===== config.mk =====
export PLATFORM = asap7
export DESIGN_NAME = ex_mem_pipe_flat
export DESIGN_NICKNAME = d
export VERILOG_FILES = /design/src/rtl/ex_mem_pipe_pkg.sv /design/src/rtl/ex_mem_pipe_if.sv /design/src/rtl/ex_mem_pipe_skid.sv /design/src/rtl/ex_mem_pipe.sv /design/src/flat_wrapper.sv
export SDC_FILE = /design/constraint.sdc
export NUM_CORES = 1
export LEC_CHECK = 0
export BUFFER_PORTS_ARGS = -buffer_cell BUFx4_ASAP7_75t_R
export CAP_MARGIN = 20
export CORE_MARGIN = 2
export CORE_UTILIZATION = 50
export CORNER = BC
export CTS_CLUSTER_SIZE = 16
export DETAILED_ROUTE_END_ITERATION = 10
export PLACE_DENSITY = 0.77
export SLEW_MARGIN = 5
export SYNTH_ARGS = -nofsm -noshare
export SYNTH_HDL_FRONTEND = slang
export SYNTH_HIERARCHICAL = 1
export SYNTH_MINIMUM_KEEP_SIZE = 0
export SYNTH_SLANG_ARGS = --single-unit

===== constraint.sdc =====
# times in ps, capacitances in fF
create_clock -name i_clk -period 307 [get_ports i_clk]
set_clock_uncertainty 5 [all_clocks]
set_input_delay 46.05 -clock i_clk [delete_from_list [all_inputs] [get_ports i_clk]]
set_output_delay 46.05 -clock i_clk [all_outputs]
set_load 0.5 [all_outputs]

===== src/rtl/ex_mem_pipe_pkg.sv =====
// Shared definitions for the EX/MEM pipeline register: default widths and
// the bit positions of the control bundle carried alongside the payload.
package ex_mem_pipe_pkg;

    localparam int DEF_DATA_W = 32;
    localparam int DEF_REG_W  = 5;

    // Control bundle layout {memToReg, memWrite, regWrite}
    localparam int CTL_REGWRITE = 0;
    localparam int CTL_MEMWRITE = 1;
    localparam int CTL_MEMTOREG = 2;
    localparam int CTL_W        = 3;

endpackage


===== src/rtl/ex_mem_pipe_if.sv =====
// Handshake and payload bundle between execute, the EX/MEM register and the
// memory stage. The slave modport is the register's view; master is the
// driver's view. Forwarding outputs exist only when EX_MEM_FWD_EN is defined.
interface ex_mem_pipe_if
    import ex_mem_pipe_pkg::*;
#(
    parameter int DATA_W = DEF_DATA_W,
    parameter int REG_W  = DEF_REG_W
);
    logic              i_flush;
    logic              i_valid;
    logic              o_ready;
    logic [DATA_W-1:0] i_alu;
    logic [DATA_W-1:0] i_data;
    logic [REG_W-1:0]  i_rd;
    logic              i_regWrite;
    logic              i_memWrite;
    logic              i_memToReg;
    logic              o_valid;
    logic              i_ready;
    logic [DATA_W-1:0] o_alu;
    logic [DATA_W-1:0] o_data;
    logic [REG_W-1:0]  o_rd;
    logic              o_regWrite;
    logic              o_memWrite;
    logic              o_memToReg;
`ifdef EX_MEM_FWD_EN
    logic              o_fwd_valid;
    logic [REG_W-1:0]  o_fwd_rd;
    logic [DATA_W-1:0] o_fwd_val;
`endif

    modport slave (
        input  i_flush, i_valid, i_alu, i_data, i_rd,
               i_regWrite, i_memWrite, i_memToReg, i_ready,
`ifdef EX_MEM_FWD_EN
        output o_fwd_valid, o_fwd_rd, o_fwd_val,
`endif
        output o_ready, o_valid, o_alu, o_data, o_rd,
               o_regWrite, o_memWrite, o_memToReg
    );

    modport master (
        output i_flush, i_valid, i_alu, i_data, i_rd,
               i_regWrite, i_memWrite, i_memToReg, i_ready,
`ifdef EX_MEM_FWD_EN
        input  o_fwd_valid, o_fwd_rd, o_fwd_val,
`endif
        input  o_ready, o_valid, o_alu, o_data, o_rd,
               o_regWrite, o_memWrite, o_memToReg
    );

endinterface


===== src/rtl/ex_mem_pipe_skid.sv =====
// Generic 2-entry valid/ready skid buffer with flush. The main entry drives
// the outputs; the skid entry absorbs one word when the consumer stalls, so
// o_ready depends only on registered state and never on i_ready.
module pipe_skid_buf #(
    parameter int W = 8
) (
    input  logic         i_clk,
    input  logic         i_rst,
    input  logic         i_flush,
    input  logic         i_valid,
    output logic         o_ready,
    input  logic [W-1:0] i_data,
    output logic         o_valid,
    input  logic         i_ready,
    output logic [W-1:0] o_data
);
    logic         main_valid_q, main_valid_d;
    logic         skid_valid_q, skid_valid_d;
    logic [W-1:0] main_data_q, main_data_d;
    logic [W-1:0] skid_data_q, skid_data_d;
    logic         accept, consume;

    // Next-state: flush wins, then drain skid, else reload/park/clear main
    always_comb begin
        main_valid_d = main_valid_q;
        skid_valid_d = skid_valid_q;
        main_data_d  = main_data_q;
        skid_data_d  = skid_data_q;
        accept       = i_valid & ~skid_valid_q;
        consume      = main_valid_q & i_ready;
        if (i_flush) begin
            main_valid_d = 1'b0;
            skid_valid_d = 1'b0;
        end else if (skid_valid_q) begin
            if (consume) begin
                main_data_d  = skid_data_q;
                skid_valid_d = 1'b0;
            end
        end else if (main_valid_q) begin
            if (consume && accept) begin
                main_data_d = i_data;
            end else if (consume) begin
                main_valid_d = 1'b0;
            end else if (accept) begin
                skid_data_d  = i_data;
                skid_valid_d = 1'b1;
            end
        end else if (accept) begin
            main_data_d  = i_data;
            main_valid_d = 1'b1;
        end
    end

    // State register; reset clears valid bits and payload
    always_ff @(posedge i_clk or posedge i_rst) begin
        if (i_rst) begin
            main_valid_q <= 1'b0;
            skid_valid_q <= 1'b0;
            main_data_q  <= '0;
            skid_data_q  <= '0;
        end else begin
            main_valid_q <= main_valid_d;
            skid_valid_q <= skid_valid_d;
            main_data_q  <= main_data_d;
            skid_data_q  <= skid_data_d;
        end
    end

    assign o_ready = ~skid_valid_q;
    assign o_valid = main_valid_q;
    assign o_data  = main_data_q;

endmodule


===== src/rtl/ex_mem_pipe.sv =====
// EX/MEM pipeline register. Packs {ctl, rd, data, alu} into a skid buffer and
// gates the control outputs with o_valid so bubbles never write RAM or the
// register file. Define EX_MEM_FWD_EN to add the EX bypass outputs.
module ex_mem_pipe
    import ex_mem_pipe_pkg::*;
#(
    parameter int DATA_W = DEF_DATA_W,
    parameter int REG_W  = DEF_REG_W
) (
    input  logic          i_clk,
    input  logic          i_rst,
    ex_mem_pipe_if.slave  bus
);
    localparam int W = CTL_W + REG_W + 2 * DATA_W;

    logic [CTL_W-1:0]  in_ctl;
    logic [W-1:0]      in_word;
    logic [W-1:0]      out_word;
    logic              out_valid;
    logic [CTL_W-1:0]  out_ctl;
    logic [REG_W-1:0]  out_rd;
    logic [DATA_W-1:0] out_alu;

    // Pack the execute-side control bits and payload into one word
    always_comb begin
        in_ctl               = '0;
        in_ctl[CTL_REGWRITE] = bus.i_regWrite;
        in_ctl[CTL_MEMWRITE] = bus.i_memWrite;
        in_ctl[CTL_MEMTOREG] = bus.i_memToReg;
        in_word              = {in_ctl, bus.i_rd, bus.i_data, bus.i_alu};
    end

    pipe_skid_buf #(.W(W)) u_skid (
        .i_clk   (i_clk),
        .i_rst   (i_rst),
        .i_flush (bus.i_flush),
        .i_valid (bus.i_valid),
        .o_ready (bus.o_ready),
        .i_data  (in_word),
        .o_valid (out_valid),
        .i_ready (bus.i_ready),
        .o_data  (out_word)
    );

    assign out_alu = out_word[DATA_W-1:0];
    assign out_rd  = out_word[2*DATA_W +: REG_W];
    assign out_ctl = out_word[W-1 -: CTL_W];

    assign bus.o_valid    = out_valid;
    assign bus.o_alu      = out_alu;
    assign bus.o_data     = out_word[DATA_W +: DATA_W];
    assign bus.o_rd       = out_rd;
    assign bus.o_regWrite = out_valid & out_ctl[CTL_REGWRITE];
    assign bus.o_memWrite = out_valid & out_ctl[CTL_MEMWRITE];
    assign bus.o_memToReg = out_valid & out_ctl[CTL_MEMTOREG];

`ifdef EX_MEM_FWD_EN
    // Loads are never forwarded; the hazard unit stalls on them instead
    assign bus.o_fwd_valid = out_valid & out_ctl[CTL_REGWRITE]
                           & ~out_ctl[CTL_MEMTOREG] & (out_rd != '0);
    assign bus.o_fwd_rd    = out_rd;
    assign bus.o_fwd_val   = out_alu;
`endif

endmodule


===== src/flat_wrapper.sv =====
// flat-port wrapper written by rule: the top's interface ports become plain ports
module ex_mem_pipe_flat import ex_mem_pipe_pkg::*;
#(
    parameter int DATA_W = DEF_DATA_W,
    parameter int REG_W  = DEF_REG_W
)
  (i_clk, i_rst, bus_i_flush, bus_i_valid, bus_i_alu, bus_i_data, bus_i_rd, bus_i_regWrite, bus_i_memWrite, bus_i_memToReg, bus_i_ready, bus_o_ready, bus_o_valid, bus_o_alu, bus_o_data, bus_o_rd, bus_o_regWrite, bus_o_memWrite, bus_o_memToReg);
  ex_mem_pipe_if #(.DATA_W(DATA_W), .REG_W(REG_W)) bus_i ();
  input  logic i_clk;
  input  logic i_rst;
  input wire logic [$bits(bus_i.i_flush)-1:0] bus_i_flush;
  input wire logic [$bits(bus_i.i_valid)-1:0] bus_i_valid;
  input wire logic [$bits(bus_i.i_alu)-1:0] bus_i_alu;
  input wire logic [$bits(bus_i.i_data)-1:0] bus_i_data;
  input wire logic [$bits(bus_i.i_rd)-1:0] bus_i_rd;
  input wire logic [$bits(bus_i.i_regWrite)-1:0] bus_i_regWrite;
  input wire logic [$bits(bus_i.i_memWrite)-1:0] bus_i_memWrite;
  input wire logic [$bits(bus_i.i_memToReg)-1:0] bus_i_memToReg;
  input wire logic [$bits(bus_i.i_ready)-1:0] bus_i_ready;
  output wire logic [$bits(bus_i.o_ready)-1:0] bus_o_ready;
  output wire logic [$bits(bus_i.o_valid)-1:0] bus_o_valid;
  output wire logic [$bits(bus_i.o_alu)-1:0] bus_o_alu;
  output wire logic [$bits(bus_i.o_data)-1:0] bus_o_data;
  output wire logic [$bits(bus_i.o_rd)-1:0] bus_o_rd;
  output wire logic [$bits(bus_i.o_regWrite)-1:0] bus_o_regWrite;
  output wire logic [$bits(bus_i.o_memWrite)-1:0] bus_o_memWrite;
  output wire logic [$bits(bus_i.o_memToReg)-1:0] bus_o_memToReg;
  assign bus_i.i_flush = bus_i_flush;
  assign bus_i.i_valid = bus_i_valid;
  assign bus_i.i_alu = bus_i_alu;
  assign bus_i.i_data = bus_i_data;
  assign bus_i.i_rd = bus_i_rd;
  assign bus_i.i_regWrite = bus_i_regWrite;
  assign bus_i.i_memWrite = bus_i_memWrite;
  assign bus_i.i_memToReg = bus_i_memToReg;
  assign bus_i.i_ready = bus_i_ready;
  assign bus_o_ready = bus_i.o_ready;
  assign bus_o_valid = bus_i.o_valid;
  assign bus_o_alu = bus_i.o_alu;
  assign bus_o_data = bus_i.o_data;
  assign bus_o_rd = bus_i.o_rd;
  assign bus_o_regWrite = bus_i.o_regWrite;
  assign bus_o_memWrite = bus_i.o_memWrite;
  assign bus_o_memToReg = bus_i.o_memToReg;
  ex_mem_pipe #(.DATA_W(DATA_W), .REG_W(REG_W)) u_core (.i_clk(i_clk), .i_rst(i_rst), .bus(bus_i));
endmodule

# Word-level counts from Yosys, hierarchy flattened
# Index checks and enable logic that the tools add are counted.
# W data, S select, Z words.
dict set report word_totals {
  reg_bits 146
  latch_bits 0
  mem_bits_rw 0
  rom_bits 0
  inputBits 77
  output_inout_bits 74
  word_cells 36
  mem_count 0
}
dict set report op_classes {
  add_sub_neg 0
  mul 0
  div 0
  order_cmp 0
  n_eq_ne 3
  shifts 0
  muxes 16
  bitwise 9
  reduce_logical 4
}
# op count
set ops {}
lappend ops {{$mux W72} 5}
lappend ops {{$mux W1} 11}
lappend ops {{$reduce_and A6 Y1} 1}
lappend ops {{$and A1 B1 Y1} 5}
lappend ops {{$not A1 Y1} 4}
lappend ops {{$reduce_and A4 Y1} 1}
lappend ops {{$ne A3 B1 Y1 const B} 1}
lappend ops {{$reduce_bool A3 Y1} 1}
lappend ops {{$ne A2 B1 Y1 const B} 1}
lappend ops {{$ne A2 B2 Y1 const B} 1}
lappend ops {{$logic_and A1 B1 Y1} 1}

# Depth between registers and ports, before layout
dict set report depth {
  ltp_word 8
  mapped_depth 6
  ltp_nobuf 4
}

# Modules after synthesis
# The synthesis kept the hierarchy.
# mod n_inst cells_each area_per_inst_um2 seq_area_each_um2
set modules_own_cells {}
lappend modules_own_cells {pipe_skid_buf 1 711 105.588 55.346}
lappend modules_own_cells {ex_mem_pipe 1 3 0.262 0.000}

# Worst setup path after synthesis
# No wires, ideal clock.
dict set report synth_timing {
  path_kind {register to register}
  from {reg u_core.u_skid.skid_valid_q}
  to {reg u_core.u_skid.main_data_q[0] (netlist: u_core/u_skid/o_data[0])}
  setup_time_ps 14.6
  t_arrival_ps 161.8
  t_required_ps 287.4
  path_slack_ps 125.6
  stages_incl_launch_ff 7
  n_path_buf 3
  period_less_slack_ps 181.4
  cell_sequence {DFFASRHQNx1 > NAND2x1 > AO221x1 > BUFx3 > BUFx6f > BUFx6f > OA21x2}
}
dict set report synth_via {
  elab_chain_len 5
  word_cells_on_any_way 8
  classes_between {2 x eq/ne; 1 x mux; 2 x bitwise; 3 x reduce/logical}
}
# element line_no
set synth_rtl {}
lappend synth_rtl {{start, declared} ex_mem_pipe_skid.sv:18} ;# logic skid_valid_q, skid_valid_d;
lappend synth_rtl {{start signal, assigned} ex_mem_pipe_skid.sv:63} ;# skid_valid_q <= skid_valid_d;
lappend synth_rtl {{$not A1 Y1 (no source line)} n/a}
lappend synth_rtl {{$and A1 B1 Y1} ex_mem_pipe_skid.sv:29} ;# accept = i_valid & ~skid_valid_q;
lappend synth_rtl {{$logic_and A1 B1 Y1} ex_mem_pipe_skid.sv:40} ;# if (consume && accept) begin
lappend synth_rtl {{$ne A3 B1 Y1 (no source line)} n/a}
lappend synth_rtl {{$reduce_and A4 Y1 (no source line)} n/a}
lappend synth_rtl {{end signal, assigned} ex_mem_pipe_skid.sv:64} ;# main_data_q <= main_data_d;
lappend synth_rtl {{end, declared} ex_mem_pipe_skid.sv:19} ;# logic [W-1:0] main_data_q, main_data_d;
# Several ways; a longest one is shown, not always the timed one.
# A chain may end at the register's enable or synchronous reset.

# Final worst setup path
dict set report layout_timing {
  from {reg u_core.u_skid.skid_valid_q}
  to {reg u_core.u_skid.skid_data_q[10]}
}
dict set report layout_via {
  elab_chain_len 5
}
# element line_no
set layout_rtl {}
lappend layout_rtl {{$not A1 Y1 (no source line) (*)} n/a}
lappend layout_rtl {{$and A1 B1 Y1} ex_mem_pipe_skid.sv:29}
lappend layout_rtl {{$logic_and A1 B1 Y1} ex_mem_pipe_skid.sv:40}
lappend layout_rtl {{$not A1 Y1 (no source line)} n/a}
lappend layout_rtl {{$reduce_and A6 Y1 (no source line) (*)} n/a}
lappend layout_rtl {{end signal, assigned} ex_mem_pipe_skid.sv:65} ;# skid_data_q <= skid_data_d;
lappend layout_rtl {{end, declared} ex_mem_pipe_skid.sv:20} ;# logic [W-1:0] skid_data_q, skid_data_d;
# Every way passes the cells marked *; elsewhere a longest branch is shown, timed or not.

==> impl_metrics.env <==
export IMPL_syn_inst=714
export IMPL_m3_length_um=923
export IMPL_synth_most_common_cell="NAND2x1"
export IMPL_ys_async_sr_fraction_pct=100
export IMPL_wl_um=2050
export IMPL_ys_seq_elements=146
export IMPL_n_fill_cell=1084
export IMPL_post_drt_wl_per_cell_um=1.73
export IMPL_numClockSinks=146
export IMPL_use_m3_pct=13.4
export IMPL_synthTopCellsByArea="DFFASRHQNx1 (52%), OA21x2 (21%), NAND2x1 (18%), INVx1 (3.1%), BUFx6f (1.9%)"
export IMPL_ant_nets=0
export IMPL_path_class="register to register"
export IMPL_required_ps=348
export IMPL_max_vdd_ir_drop_mv=5.83
export IMPL_dieWidth_um=18.5
export IMPL_worstHoldPathType="input pin to register"
export IMPL_dp_cells=1079
export IMPL_drtPass1Iterations=4
export IMPL_period_needed_ps=316
export IMPL_path_clk_slew_ps=12
export IMPL_use_m4_pct=3.44
export IMPL_fin_area_um2=138
export IMPL_fp_dieH_um=18.5
export IMPL_power_density_nw_per_um2=17300
export IMPL_antennaDiodeCount=0
export IMPL_gr_usage_m2_pct=16.6
export IMPL_wl_m4_um=224
export IMPL_synth_common_cells="NAND2x1 (217), OA21x2 (216), DFFASRHQNx1 (146)"
export IMPL_gp_congestion=0.544
export IMPL_placed_area_um2=127
export IMPL_multi_input_area_um2=42.1
export IMPL_grt_max_degree=95
export IMPL_synth_top_area_share_pct=52.3
export IMPL_num_vias=7319
export IMPL_end_kind="register"
export IMPL_pwr_share_seq_pct=43.1
export IMPL_initial_utilization_pct=51.1
export IMPL_synthesis_area_um2=106
export IMPL_core_area_um2=207
export IMPL_track_usage_pct=7.33
export IMPL_portBuffers=150
export IMPL_post_synth_top_area_cell="DFFASRHQNx1"
export IMPL_max_slew_margin_pct=23.9
export IMPL_register_area_um2=55.3
export IMPL_cts_made_buffers=17
export IMPL_grt_pass1_wl_um=3350
export IMPL_clk_latency_ps=61
export IMPL_final_hold_viol_count=0
export IMPL_switchingPower_mw=0.681
export IMPL_postLayoutSetupSlackWorst_ps=-8.53
export IMPL_rsz0062_at_grt="false"
export IMPL_wl_m2_um=792
export IMPL_worstPathArrival_ps=357
export IMPL_p_total_mw=2.39
export IMPL_synth_flop_cell="DFFASRHQNx1"
export IMPL_finalSetupViolCount=18
export IMPL_nets=1143
export IMPL_final_max_slew_viol_count=0
export IMPL_clockBufferDepth=2
export IMPL_final_cells=1185
export IMPL_top_usage_layer="M2"
export IMPL_violations="setup timing"
export IMPL_switching_share_pct=28.5
export IMPL_syn2layout_area_growth_pct=30.6
export IMPL_max_cap_viol_count=0
export IMPL_cp_max_fo=94
export IMPL_start_kind="register"
export IMPL_yosysWarnings=34
export IMPL_clkPwrFrac_pct=29.4
export IMPL_fmax_mhz=3170
export IMPL_post_route_period_util_pct=103
export IMPL_dp_hpwl_um=1410
export IMPL_p_int_mw=1.71
export IMPL_cts_tree="built"
export IMPL_io_pins=151
export IMPL_root_buffer="BUFx4"
export IMPL_die_area_um2=344
export IMPL_synth_avg_cell_area_um2=0.148
export IMPL_remaining_drc_errors=0
export IMPL_share_comb_of_total_power_pct=27.5
export IMPL_overflow=0
export IMPL_drt_iter0_markers=104
export IMPL_status="complete, but fails checks"
export IMPL_yosysSeqAreaShare_pct=52.3
export IMPL_synth_cell_type_count=18
export IMPL_p_leak_nw=74.8
export IMPL_tightestPinTransition_ps=244
export IMPL_whs_ps=3.64
export IMPL_drive_gt1_share_pct=45.7
export IMPL_vias_per_cell=6.18
export IMPL_grt_pass1_vias=6733
export IMPL_h_tree_depth=4
export IMPL_rows=53
-- cell usage in the layout (no fill, tap or decap) --
cell,instances
INVx3,5
AND2x2,3
INVx5,5
OR4x2,1
INVx2,1
OR2x2,1
INVx1,74
TIEHIx1,146
AO21x1,2
DFFASRHQNx1,146
AO221x2,1
OA21x2,216
BUFx6f,6
BUFx4,151
INVx4,2
BUFx24,1
CKINVDCx5p33,2
AOI21x1,1
BUFx2,74
NAND2x1,217
BUFx3,4
OA211x2,1
BUFx10,16
BUFx8,1
BUFx12,2
-- flip-flops by register name, summed over array words and instances (netlist names) --
signal and cells:
u_core/u_skid/o_data 72, u_core/u_skid/o_valid 1, u_core/u_skid/skid_data_q 72, u_core/u_skid/skid_valid_q 1
-- worst max-delay path: stages (launching register included) --
cell,delay (ps)
DFFASRHQNx1,57
NAND2x1,15
OR4x2,56
BUFx24,35
NAND2x1,32
OA21x2,20
-- final cells by class --
class | instances | share of cell area (%)
Multi-Input combinational cell | 443 | 30.4
Tie cell | 146 | 4.62
Clock inverter | 12 | 1.12
Tap cell | 106 | 2.24
Clock buffer | 20 | 2.90
Timing Repair Buffer | 235 | 16.2
Inverter | 77 | 2.49
Sequential cell | 146 | 40.0
-- power by group through the flow --
stage	combinational, mW	clock [mW]	sequential, mW
final	0.659	0.703	1.03
after global routing	0.694	0.734	1.04
after CTS	0.663	0.712	1.03
after detailed placement	0.639	0	1.04
after global placement	0.634	0	1.04
after floorplan	0.450	0	1.04
-- final timing paths --
check,from,end,slack [ps],cells after the start
worst max-delay path,u_core/u_skid/skid_valid_q,u_core/u_skid/skid_data_q[10],-9,5
worst min-delay path,bus_i_valid,u_core/u_skid/o_valid,4,3
worst max register to register,u_core/u_skid/skid_valid_q,u_core/u_skid/skid_data_q[10],-9,5
worst min register to register,u_core/u_skid/o_data[43],u_core/u_skid/o_data[43],43,2
min in group asynchronous,i_rst,u_core/u_skid/o_data[19],5,3
max in group asynchronous,i_rst,u_core/u_skid/skid_data_q[64],218,4
-- per-layer routing --
metal / vias up / part of all wire [%]
M1: 2812 / -
M2: 4016 / 39
M3: 400 / 45
M4: 91 / 11
M5: 0 / 5.4
M6: 0 / 0
M7: - / 0
-- cell families after synthesis --
kind of cell | Yosys count | synth area share, %
buf+inv | 124 | 7.96
other cells | 1 | 0.0413
compound gates | 221 | 21.3
simple gates | 222 | 18.4
flops | 146 | 52.3
-- what timing repair did --
item                                   4_1_cts  5_1_grt
resized for setup                            0        0
hold buffers                                74        0
setup buffers                                0        0
endpoints found under the hold margin       89        0
-- through the flow --
stage / utilization [%] / setup WS [ps] / TNS (ps)
floorplan: - / 124 / 0
global placement: 61.5 / 72.7 / 0
detailed placement: 61.5 / 71.1 / 0
CTS: 66.8 / 69.7 / 0
global route: 66.8 / 2.97 / 0
finish: 66.8 / -8.53 / -112
No activity file was read; power rests on OpenSTA's default activity.
